<file path="src/rtl/codec_pkg.sv">
// Shared types and widths for the XOR codec and the arbiter that feeds it.
package codec_pkg;

  localparam int DATA_W = 64;

  typedef enum logic {
    REQ_TX = 1'b0,
    REQ_RX = 1'b1
  } req_id_t;

  typedef enum logic {
    BUF_EMPTY = 1'b0,
    BUF_FULL  = 1'b1
  } buf_state_t;

  function automatic logic [1:0] req_onehot(input req_id_t id);
    return (id == REQ_RX) ? 2'b10 : 2'b01;
  endfunction

endpackage

</file>
<file path="src/rtl/codec.sv">
// Stateless XOR codec: output is the operand masked with the key.
module codec #(
  parameter int DATA_W = codec_pkg::DATA_W
) (
  input  logic [DATA_W-1:0] data_i,
  input  logic [DATA_W-1:0] key,
  output logic [DATA_W-1:0] data_o
);

  assign data_o = data_i ^ key;

endmodule

</file>
<file path="src/rtl/codec_arbiter.sv">
// Round-robin share of one XOR codec between the TX (req 0) and RX (req 1)
// paths, with the key register and a one-entry result buffer.
//
// state     | meaning
// BUF_EMPTY | no result held, rsp_valid = 0
// BUF_FULL  | result held for buf_owner until that requester drains it
module codec_arbiter
  import codec_pkg::*;
#(
  parameter int DATA_W = codec_pkg::DATA_W
) (
  input  logic              clk,
  input  logic              rst_n,
  input  logic              key_wr_en,
  input  logic [DATA_W-1:0] key_wr_data,
  output logic              key_valid,
  input  logic [1:0]        req_valid,
  output logic [1:0]        req_ready,
  input  logic [DATA_W-1:0] req_data0,
  input  logic [DATA_W-1:0] req_data1,
  output logic [1:0]        rsp_valid,
  input  logic [1:0]        rsp_ready,
  output logic [DATA_W-1:0] rsp_data,
  output logic              busy
);

  logic [DATA_W-1:0] key_q;
  logic              key_valid_q;
  logic [DATA_W-1:0] buf_data;
  req_id_t           buf_owner;
  req_id_t           last_q;
  req_id_t           grant_id;
  logic              grant_valid;
  logic              drain;
  logic              avail;
  logic              fire;
  logic [DATA_W-1:0] codec_in;
  logic [DATA_W-1:0] codec_out;
  buf_state_t        state;
  buf_state_t        state_next;

  always_ff @(posedge clk or negedge rst_n) begin
    if (!rst_n) begin
      key_q       <= '0;
      key_valid_q <= 1'b0;
    end else if (key_wr_en) begin
      key_q       <= key_wr_data;
      key_valid_q <= 1'b1;
    end
  end

  assign key_valid = key_valid_q;

  // Contested cycles go to whoever was not served last.
  always_comb begin
    grant_valid = |req_valid;
    grant_id    = REQ_TX;
    case (req_valid)
      2'b01:   grant_id = REQ_TX;
      2'b10:   grant_id = REQ_RX;
      2'b11:   grant_id = (last_q == REQ_TX) ? REQ_RX : REQ_TX;
      default: grant_id = REQ_TX;
    endcase
  end

  assign busy      = (state == BUF_FULL);
  assign drain     = busy & rsp_ready[buf_owner];
  assign avail     = ~busy | drain;
  assign req_ready = (key_valid_q && grant_valid && avail) ? req_onehot(grant_id) : 2'b00;
  assign fire      = |(req_ready & req_valid);
  assign rsp_valid = busy ? req_onehot(buf_owner) : 2'b00;
  assign rsp_data  = buf_data;

  assign codec_in = (grant_id == REQ_RX) ? req_data1 : req_data0;

  codec #(
    .DATA_W (DATA_W)
  ) u_codec (
    .data_i (codec_in),
    .key    (key_q),
    .data_o (codec_out)
  );

  always_ff @(posedge clk or negedge rst_n) begin
    if (!rst_n) begin
      state <= BUF_EMPTY;
    end else begin
      state <= state_next;
    end
  end

  always_comb begin
    state_next = state;
    case (state)
      BUF_EMPTY: if (fire)           state_next = BUF_FULL;
      BUF_FULL:  if (drain && !fire) state_next = BUF_EMPTY;
      default:                       state_next = BUF_EMPTY;
    endcase
  end

  // The codec sees the pre-edge key, so a same-cycle key write does not leak in.
  always_ff @(posedge clk or negedge rst_n) begin
    if (!rst_n) begin
      buf_data  <= '0;
      buf_owner <= REQ_TX;
      last_q    <= REQ_RX;
    end else if (fire) begin
      buf_data  <= codec_out;
      buf_owner <= grant_id;
      last_q    <= grant_id;
    end
  end

endmodule

</file>
<file path="config.mk">
export PLATFORM = asap7
export DESIGN_NAME = codec_arbiter
export DESIGN_NICKNAME = d
export VERILOG_FILES = /design/src/rtl/codec_pkg.sv /design/src/rtl/codec.sv /design/src/rtl/codec_arbiter.sv
export SDC_FILE = /design/constraint.sdc
export NUM_CORES = 1
export LEC_CHECK = 0
export CAP_MARGIN = 20
export CORE_AREA = 0.5 0.5 17.9 18.1
export CORNER = BC
export DETAILED_ROUTE_END_ITERATION = 12
export DIE_AREA = 0 0 18.4 18.6
export DONT_BUFFER_PORTS = 1
export SYNTH_ARGS = -nofsm -noshare
export SYNTH_HDL_FRONTEND = slang
export SYNTH_HIERARCHICAL = 1
export SYNTH_MINIMUM_KEEP_SIZE = 0
export SYNTH_SLANG_ARGS = --single-unit
</file>
<file path="constraint.sdc">
# times in ps, capacitances in fF
create_clock -name clk -period 240 [get_ports clk]
set_input_delay 36 -clock clk [delete_from_list [all_inputs] [get_ports clk]]
set_output_delay 36 -clock clk [all_outputs]
set_load 10 [all_outputs]
</file>
== Word level (Yosys, flattened, before mapping) ==
Index checks and enable logic that the tools add are counted.
Operators by class
  add/sub/neg operators: 0
  multipliers: 0
  div/mod/pow operators: 0
  order comparisons: 1
  eq/ne operators: 2
  shift operators: 0
  mux-type cells: 12
  bitwise gates (word level): 5
  reduce and logical (&&, ||, !) cells: 6
Operator list (count)
  64-bit 2-to-1 mux: 1
  64-bit bitwise XOR: 1
  2-bit 2-to-1 mux: 4
  1-bit 2-to-1 mux: 5
  2-bit equality test, second input constant: 2
  1-bit case mux with 2 select lines: 2
  2-bit OR reduction: 2
  1-bit logical AND: 3
  2-bit AND: 1
  1-bit by 2-bit less-than comparator with 1-bit output, second input constant: 1
  1-bit AND: 1
  1-bit logical NOT: 1
  1-bit NOT: 1
  1-bit bitwise OR: 1
Word-level totals
  bits in registers: 132
  bits in latches: 0
  bits in writable memories: 0
  bits in read-only memories: 0
  bits of input ports: 199
  memories kept: 0

== Longest topological paths before layout ==
Gate-level depths: netlist of the first run.
  word-level depth: 12
  depth in mapped cells: 9

== Cells and area by module ==
The synthesis of the first run kept the hierarchy.
By module, submodules not included
  codec_arbiter: times used 1, cells an instance 718, area each 96.505 um^2, seq. area each 50.039 um^2
  codec: times used 1, cells an instance 64, area each 11.197 um^2, seq. area each 0.000 um^2

== Worst setup path before layout of the first run ==
OpenSTA, ideal clock, no wires.
  path kind: flip-flop to output port
  start point: register state (netlist: busy)
  end point: output req_ready[0]
  arrival time: 174.5 ps
  data required time: 204.0 ps
  path slack: 29.5 ps
  cell stages (with the launch flop): 6
  path buffers: 1
  cell sequence: DFFASRHQNx1 INVx3 OA211x2 NOR2x2 BUFx2 AND2x2
Between the ends
  word-level cells in the longest chain between the ends: 4
Ends and longest elaborated chain
  start, declared: RTL line codec_arbiter.sv:39  | buf_state_t state;
  start signal, assigned: RTL line codec_arbiter.sv:88  | state <= state_next;
  1-bit AND or 1-bit NOT (tied branches)
  1-bit bitwise OR (*): RTL line codec_arbiter.sv:68  | assign avail = ~busy | drain;
  1-bit logical AND (*): RTL line codec_arbiter.sv:69  | assign req_ready = (key_valid_q && grant_valid && avail) ? req_onehot(grant_id) : 2'b00;
  2-bit 2-to-1 mux (*): RTL line codec_arbiter.sv:69
  end, declared: RTL line codec_arbiter.sv:18  | output logic [1:0] req_ready,
Every way passes the cells marked *; elsewhere a longest branch is shown, timed or not.

== Worst setup path after layout of the first run ==
  start point: register buf_owner
  end point: output req_ready[0]
Between the ends
  word-level cells in the longest chain between the ends: 6
Ends and longest elaborated chain
  start, declared: RTL line codec_arbiter.sv:30  | req_id_t buf_owner;
  start signal, assigned: RTL line codec_arbiter.sv:109  | buf_owner <= grant_id;
  1-bit 2-to-1 mux (implied by the code) (2 in a row): RTL line codec_arbiter.sv:67  | assign drain = busy & rsp_ready[buf_owner];
  1-bit AND: RTL line codec_arbiter.sv:67
  1-bit bitwise OR: RTL line codec_arbiter.sv:68
  1-bit logical AND: RTL line codec_arbiter.sv:69
  2-bit 2-to-1 mux: RTL line codec_arbiter.sv:69
No other way between the ends. The select of a mux whose other input is x is not followed.

==> results by group, run 1 <==
Synthesis
  • Synthesized area per cell: between 0.1 and 0.15 um2
  • Part of the Yosys area used for sequential elements: roughly 46%
  • Warnings, synthesis: 33
  • Top post-synthesis cells by area: DFFASRHQNx1 46%, AND2x2 11%, AO21x1 10%
  • Synth unique cells: 23
  • Number of synthesized register bits: roughly 130
  • Cells after synthesis: 782
  • Synth top area share: between 40% and 50%
  • Mapped Area: approximately 110 um2
  • Synth area leader: DFFASRHQNx1

Floorplan
  • Core Area: roughly 300 um2
  • Die Area: approximately 340 um2
  • # rows: between 60 and 70
  • IO Count: between 200 and 300
  • Initial Util: a little over a third
  • Die X: 18.4 um
  • Die Y: between 15 and 20 um

Timing
  • Layout Skew: ~3.8 ps
  • Period utilization: between 90% and 100%
  • Setup WS post-layout: around 4.2 ps
  • Worst Tran Pin Value: approximately 250 ps
  • Hold WS: 2.25 ps
  • Final setup fails: 0
  • Rel. slew slack: between 20% and 30%
  • Max-slew violations: 0
  • F_max: between 4000 and 5000 MHz
  • Fin crit period: between 200 and 250 ps
  • Hold Violations, Final: 0
  • RSZ-0062 raised after global routing: yes

Pwr
  • Sw Pwr: 1710 uW
  • Comb power frac: 47.5%
  • Seq pwr share: between 20 and 30%
  • Sw Share: between 40% and 50%
  • Worst vdd ir: 5590 uV
  • PwrDens: between 30,000 and 40,000 nW/um2
  • Leak Pwr: ~0.07 uW
  • Pint: between 2000 and 2500 uW
  • Clock share of power: between 20% and 30%

Job
  • Max-cap violations: 0

Routing
  • WL/cell: between 2 and 2.5 um
  • Number of routed nets with antenna violations: 0
  • Residual DRC: 0
  • Number of DRC markers in iteration 0: 127
  • Drt total wl: approximately 2400 um
  • Vias per cell: approximately 6.5
  • Vias: between 7,000 and 8,000
  • Initial DRT Pass Iterations: 4

Placed design
  • Pre-CTS setup slack: between 30 and 40 ps
  • Global placer's final weighted congestion: between 0.5 and 0.6
  • Instance area at placement: between 100 and 150 um2
  • IO Port Bufs: 0
  • DP HPWL: between 1500 and 2000 um
  • DP Cell Count: ~1,000

Clocking
  • H-tree depth: 4
  • CTS max path bufs: 2
  • CTS tree: built
  • Worst-Skew Late Latency: 62 ps
  • Reg clk slew, reported paths: approximately 11 ps
  • Clk sinks: 132
  • Root buffer cell: BUFx4
  • Clock buffer count from CTS: 17

Global routing
  • Vias in the first global route: roughly 7,300
  • GRT Total Usage: 8.67%
  • GRT Residual Overflow: 0
  • Pin count of the biggest net entering global routing: 133
  • First-pass GRT wire length: between 3000 and 4000 um

Setup path
  • Crit-path max FO: 6
  • Crit-path cells: NAND2x1 > OA211x2 > NOR2x2 > AND2x4
  • WP data arrival: approximately 200 ps
  • CP bufs+invs: 0
  • Family with the most delay on the worst path: flip-flops
  • Critical Path Source Type: flip-flop
  • CP peak stage delay: approximately 54 ps
  • Critical Path RT: roughly 200 ps
  • Critical path's slowest cell: DFFASRHQNx1
  • Critical Path End Type: output port
  • Kind of critical path: reg -> out

Final layout
  • Diodes inserted: 0
  • Layout area overhead: 21.1%
  • Nets: about 1,200
  • Layout Utilization: 42.9%
  • Fillers: roughly 1,600
  • Fin cells: ~1,200
  • Layout cell share with drive strength beyond 1: a little under two fifths
  • Post-route cell area: between 100 and 150 um2

Run status
  • Outcome: completed

Worst hold path
  • Hold Path Class: in -> async
[cell usage in the layout, fill, tap and decap left out, types with 2 or more instances in the layout]
master	Yosys	final
AND2x2	130	128
AND2x4	0	2
AO21x1	128	128
BUFx10	0	16
BUFx12	0	3
BUFx2	40	138
BUFx3	1	15
BUFx6f	7	3
BUFx8	0	4
DFFASRHQNx1	132	132
INVx1	133	132
INVx2	1	2
INVx3	1	5
INVx4	0	2
NAND2x1	3	3
OA21x2	66	66
OR2x2	2	2
OR3x1	65	65
TIEHIx1	1	132
XOR2x1	64	64
[power groups by stage]
stage | combinational (uW) | sequential [uW] | clock [uW]
finish | 1890 | 1180 | 908
global route | 1950 | 1190 | 950
CTS | 1890 | 1180 | 921
detailed placement | 1810 | 1200 | 0
global placement | 1810 | 1190 | 0
floorplan | 1740 | 1190 | 0
[through the flow]
step / TNS [ps] / total power, uW
floorplan: 0 / 2930
global placement: 0 / 3000
detailed placement: 0 / 3010
CTS: 0 / 4000
global route: -11.8 / 4090
finish: 0 / 3980
[timing repair]
action | in CTS | in global routing
setup buffers | 3 | 2
endpoints found under the setup margin | 2 | 2
pin swaps | 1 | 1
hold buffers | 135 | 1
endpoints found under the hold margin | 198 | 1
[kinds of logic (layout without fill, tap and decap cells)]
group / after synthesis / count (layout) / synth area share, %
XOR/XNOR: 64 / 64 / 10.4
AND/OR/NAND/NOR: 203 / 203 / 16.6
flip-flops: 132 / 132 / 46.5
other: 1 / 132 / 0.0406
buffers and inverters: 184 / 322 / 9.37
AO/OA/AOI/OAI: 198 / 198 / 17.1
[layer usage]
layer / global-route usage [%] / vias to the layer above / routed length (um)
M1: - / 2725 / -
M2: 19.4 / 4157 / 905
M3: 16.9 / 564 / 1120
M4: 2.81 / 193 / 231
M5: 3.61 / 0 / 171
M6: 0 / 0 / 0
M7: 0 / - / 0
[worst register-to-register path, stage by stage, from the launching register on]
cell,delay [ps]
DFFASRHQNx1,50
OA21x2,23
BUFx3,31
AND2x2,32
AO21x1,21
XOR2x1,20
OR3x1,20
OA21x2,13
[cell type report]
class | instances | area (um2) | share of cell area, %
clock buffer | 26 | 4.81 | 3.69
clock inverter | 6 | 0.467 | 0.358
inverter | 135 | 5.96 | 4.57
multi-input combinational | 465 | 47.6 | 36.5
sequential | 132 | 50.0 | 38.4
tap | 130 | 3.79 | 2.91
tie | 132 | 5.77 | 4.43
timing repair buffer | 155 | 11.9 | 9.11
[worst paths after layout]
| check | depth (start not counted) | from | slack, ps | endpoint |
|---|---|---|---|---|
| hold reg to reg | 1 | key_valid | 40 | key_valid |
| min in group clk | 4 | rsp_ready[1] | 3 | buf_owner |
| hold / removal | 3 | rst_n | 2 | rsp_data[37] |
| setup / recovery | 4 | buf_owner | 4 | req_ready[0] |
| setup reg to reg | 7 | last_q | 27 | rsp_data[28] |
| max in group asynchronous | 3 | rst_n | 109 | last_q |
[Yosys cell counts, drive strengths merged]
master,number
DFFASRHQN,132
OR2,2
AO21,128
OAI21,1
OA211,1
OA21,66
NOR2,2
AO221,1
XOR2,64
OAI22,1
AND2,130
BUF,49
TIEHI,1
NAND2,4
INV,135
OR3,65
[registers in the layout, indices dropped and copies added, names as in the netlist]
signal,flops
rsp_data,64
last_q,1
key_valid,1
key_q,64
busy,1
buf_owner,1
Power figures use the tool's default switching activity.
==> inputs of run 2 (changes only) <==
- CORE_AREA: 0.5 0.5 17.9 18.1 -> 0.5 0.5 21.3 15.3
- DIE_AREA: 0 0 18.4 18.6 -> 0 0 21.8 15.8
==> results by group, run 2 (synthesis results as in run 1) <==
Run status
  • Outcome: completed

Pwr
  • Leak Pwr: 0.0701 uW (+0.44%)
  • PwrDens: 30,700 nW/um2 (+0.56%)
  • Worst vdd ir: 8140 uV (+46%)
  • Total power: 4000 uW (+0.42%)

Clocking
  • Clk sinks: 132 (unchanged)
  • Worst-Skew Late Latency: 63 ps (about the same)
  • Root buffer cell: BUFx4
  • Reg clk slew, reported paths: 13 ps (+2 ps)
  • H-tree depth: 4 (unchanged)
  • Clock buffer count from CTS: 17 (unchanged)
  • CTS max path bufs: 2 (unchanged)
  • CTS tree: built

Final layout
  • Diodes inserted: 0 (unchanged)
  • Layout area overhead: 20.9%
  • Layout Utilization: 43.1% (+0.20 points)
  • Commonest non-fill, non-tap cell in the layout: BUFx2
  • Layout cell share with drive strength beyond 1: 37.4% (+0.24 points)
  • Commonest cells after routing, fill and taps aside: 146 x BUFx2, 132 x INVx1, 132 x DFFASRHQNx1, 132 x TIEHIx1
  • Nets: 1,242 (+0.40%)

Routing
  • Number of routed nets with antenna violations: 0 (unchanged)
  • Drt total wl: 2500 um (+2.8%)
  • Vias: 7,638 (-0.013%)
  • Number of DRC markers in iteration 0: 147 (+16%)
  • Vias per cell: 6.57 (+1.5%)
  • Residual DRC: 0 (unchanged)
  • Initial DRT Pass Iterations: 3 (-1)
  • WL/cell: 2.15 um (+4.3%)

Setup path
  • Critical path's slowest cell: DFFASRHQNx1
  • Critical Path RT: 204 ps (about the same)
  • Reg2reg setup slack: 18 ps (-9 ps)
  • Critical Path Source Type: flip-flop
  • CP peak stage delay: 57 ps (+3 ps)
  • Kind of critical path: reg -> out
  • Crit-path max FO: 6 (unchanged)
  • R2r startpoint: last_q
  • Critical R2R Capture: rsp_data[35]
  • Family with the most delay on the worst path: flip-flops
  • Crit-path cells: NAND2x1 > OA211x2 > NOR2x2 > AND2x4
  • FF-to-FF path depth: 7 (unchanged)
  • Critical Path End Type: output port
  • CP bufs+invs: 0 (unchanged)
  • WP data arrival: 203 ps (+3 ps)

Floorplan
  • Die Area: 344 um2 (+0.64%)
  • # rows: 54 (-17%)
  • Core Area: 302 um2 (-0.62%)
  • Die X: 21.8 um (+18%)
  • Die Y: 15.8 um (-15%)
  • Initial Util: 35.6% (+0.22 points)
  • IO Count: 269 (unchanged)

Global routing
  • First-pass GRT wire length: 3780 um (+2.4%)
  • GRT Total Usage: 8.89% (+0.22 points)
  • Vias in the first global route: 7,169 (-1.6%)
  • GRT Residual Overflow: 0 (unchanged)
  • Pin count of the biggest net entering global routing: 131 (-1.5%)

Placed design
  • Global placer's final weighted congestion: 0.535 (-3.6%)
  • DP HPWL: 1610 um (+2.6%)
  • IO Port Bufs: 0 (unchanged)

Timing
  • Fin crit period: 239 ps (+3.37 ps)
  • Layout Skew: 4.18 ps (+0.377 ps)
  • Hold Violations, Final: 0 (unchanged)
  • RSZ-0062 raised after global routing: yes
  • Max-slew violations: 0 (unchanged)
  • Final setup fails: 0 (unchanged)
  • Rel. slew slack: 15.0% (-5.4 points)
  • F_max: 4180 MHz (-1.4%)
  • Worst Tran Pin Value: 272 ps (+17.4 ps)
  • Period utilization: 99.7% (+1.4 points)

Worst hold path
  • Hold Path Class: in -> async

Job
  • Max-cap violations: 0 (unchanged)
-- run 2: changes by cell type in the layout (fill, tap and decap cells not counted) --
cell | before | now
BUFx4f | 1 | 2
BUFx3 | 15 | 10
BUFx2 | 138 | 146
INVx5 | 0 | 1
BUFx12 | 3 | 4
INVx3 | 5 | 3
-- run 2: area by class of cell --
class / count / area [um2]
clock buffers: 26 / 4.97
multi-input cells: 465 / 47.6
tie cells: 132 / 5.77
repair buffers: 160 / 12.2
clock inverters: 5 / 0.423
inverters: 135 / 5.96
flip-flops and latches: 132 / 50.0
fillers: 1559 / 172
well taps: 108 / 3.15
-- run 2: per-layer routing --
metal  global-route usage, %  vias up  share of wire (%)  routed length (um)
M1                         -     2733                  -                   -
M2                      21.0     4185                 39                 981
M3                      16.0      560                 44                1100
M4                      4.71      160                 12                 308
M5                      2.24        0                4.3                 108
M6                         0        0                  0                   0
M7                         0        -                  0                   0
-- run 2: power by group --
group | switching, uW | total, uW | internal (uW)
Sequential | 76.7 | 1180 | 1100
Clock | 346 | 928 | 583
Combinational | 1290 | 1890 | 599
Total | 1710 | 4000 | 2290
-- run 2: through the flow --
stage	setup slack (ps)	instance area, um2	hold WS [ps]	instances	setup TNS [ps]
3_3_place_gp	31.1	114	24.2	985	0
4_1_cts	-0.708	130	0.481	1160	-1.19
6_report	0.782	130	6.05	1163	0
2_1_floorplan	29.5	113	10.2	913	0
5_1_grt	-6.13	130	1.02	1163	-12.2
3_5_place_dp	31.4	114	25.0	985	0
-- run 2: worst register-to-register path: cells and delay by family, from the launching register on --
family                 cells  stage delay [ps]
AO/OA/AOI/OAI              3               55
XOR/XNOR                   1               19
buffers and inverters      1               24
flip-flops                 1               50
AND/OR/NAND/NOR            2               68
-- run 2: how the worst max path moves through the flow --
stage / from / to / slack [ps] / cells past startpoint
after floorplan: busy / req_ready[0] / 30 / 5
after CTS: buf_owner / req_ready[0] / -0.7 / 4
after global placement: last_q / rsp_data[32] / 31 / 7
after global routing: buf_owner / req_ready[1] / -6 / 4
after detailed placement: last_q / rsp_data[32] / 31 / 7
final: buf_owner / req_ready[0] / 0.8 / 4
-- run 2: what timing repair did --
action	CTS	global route
setup buffers	1	1
setup endpoints to repair	2	2
hold buffers	143	2
hold endpoints to repair	198	3
pin swaps	1	0
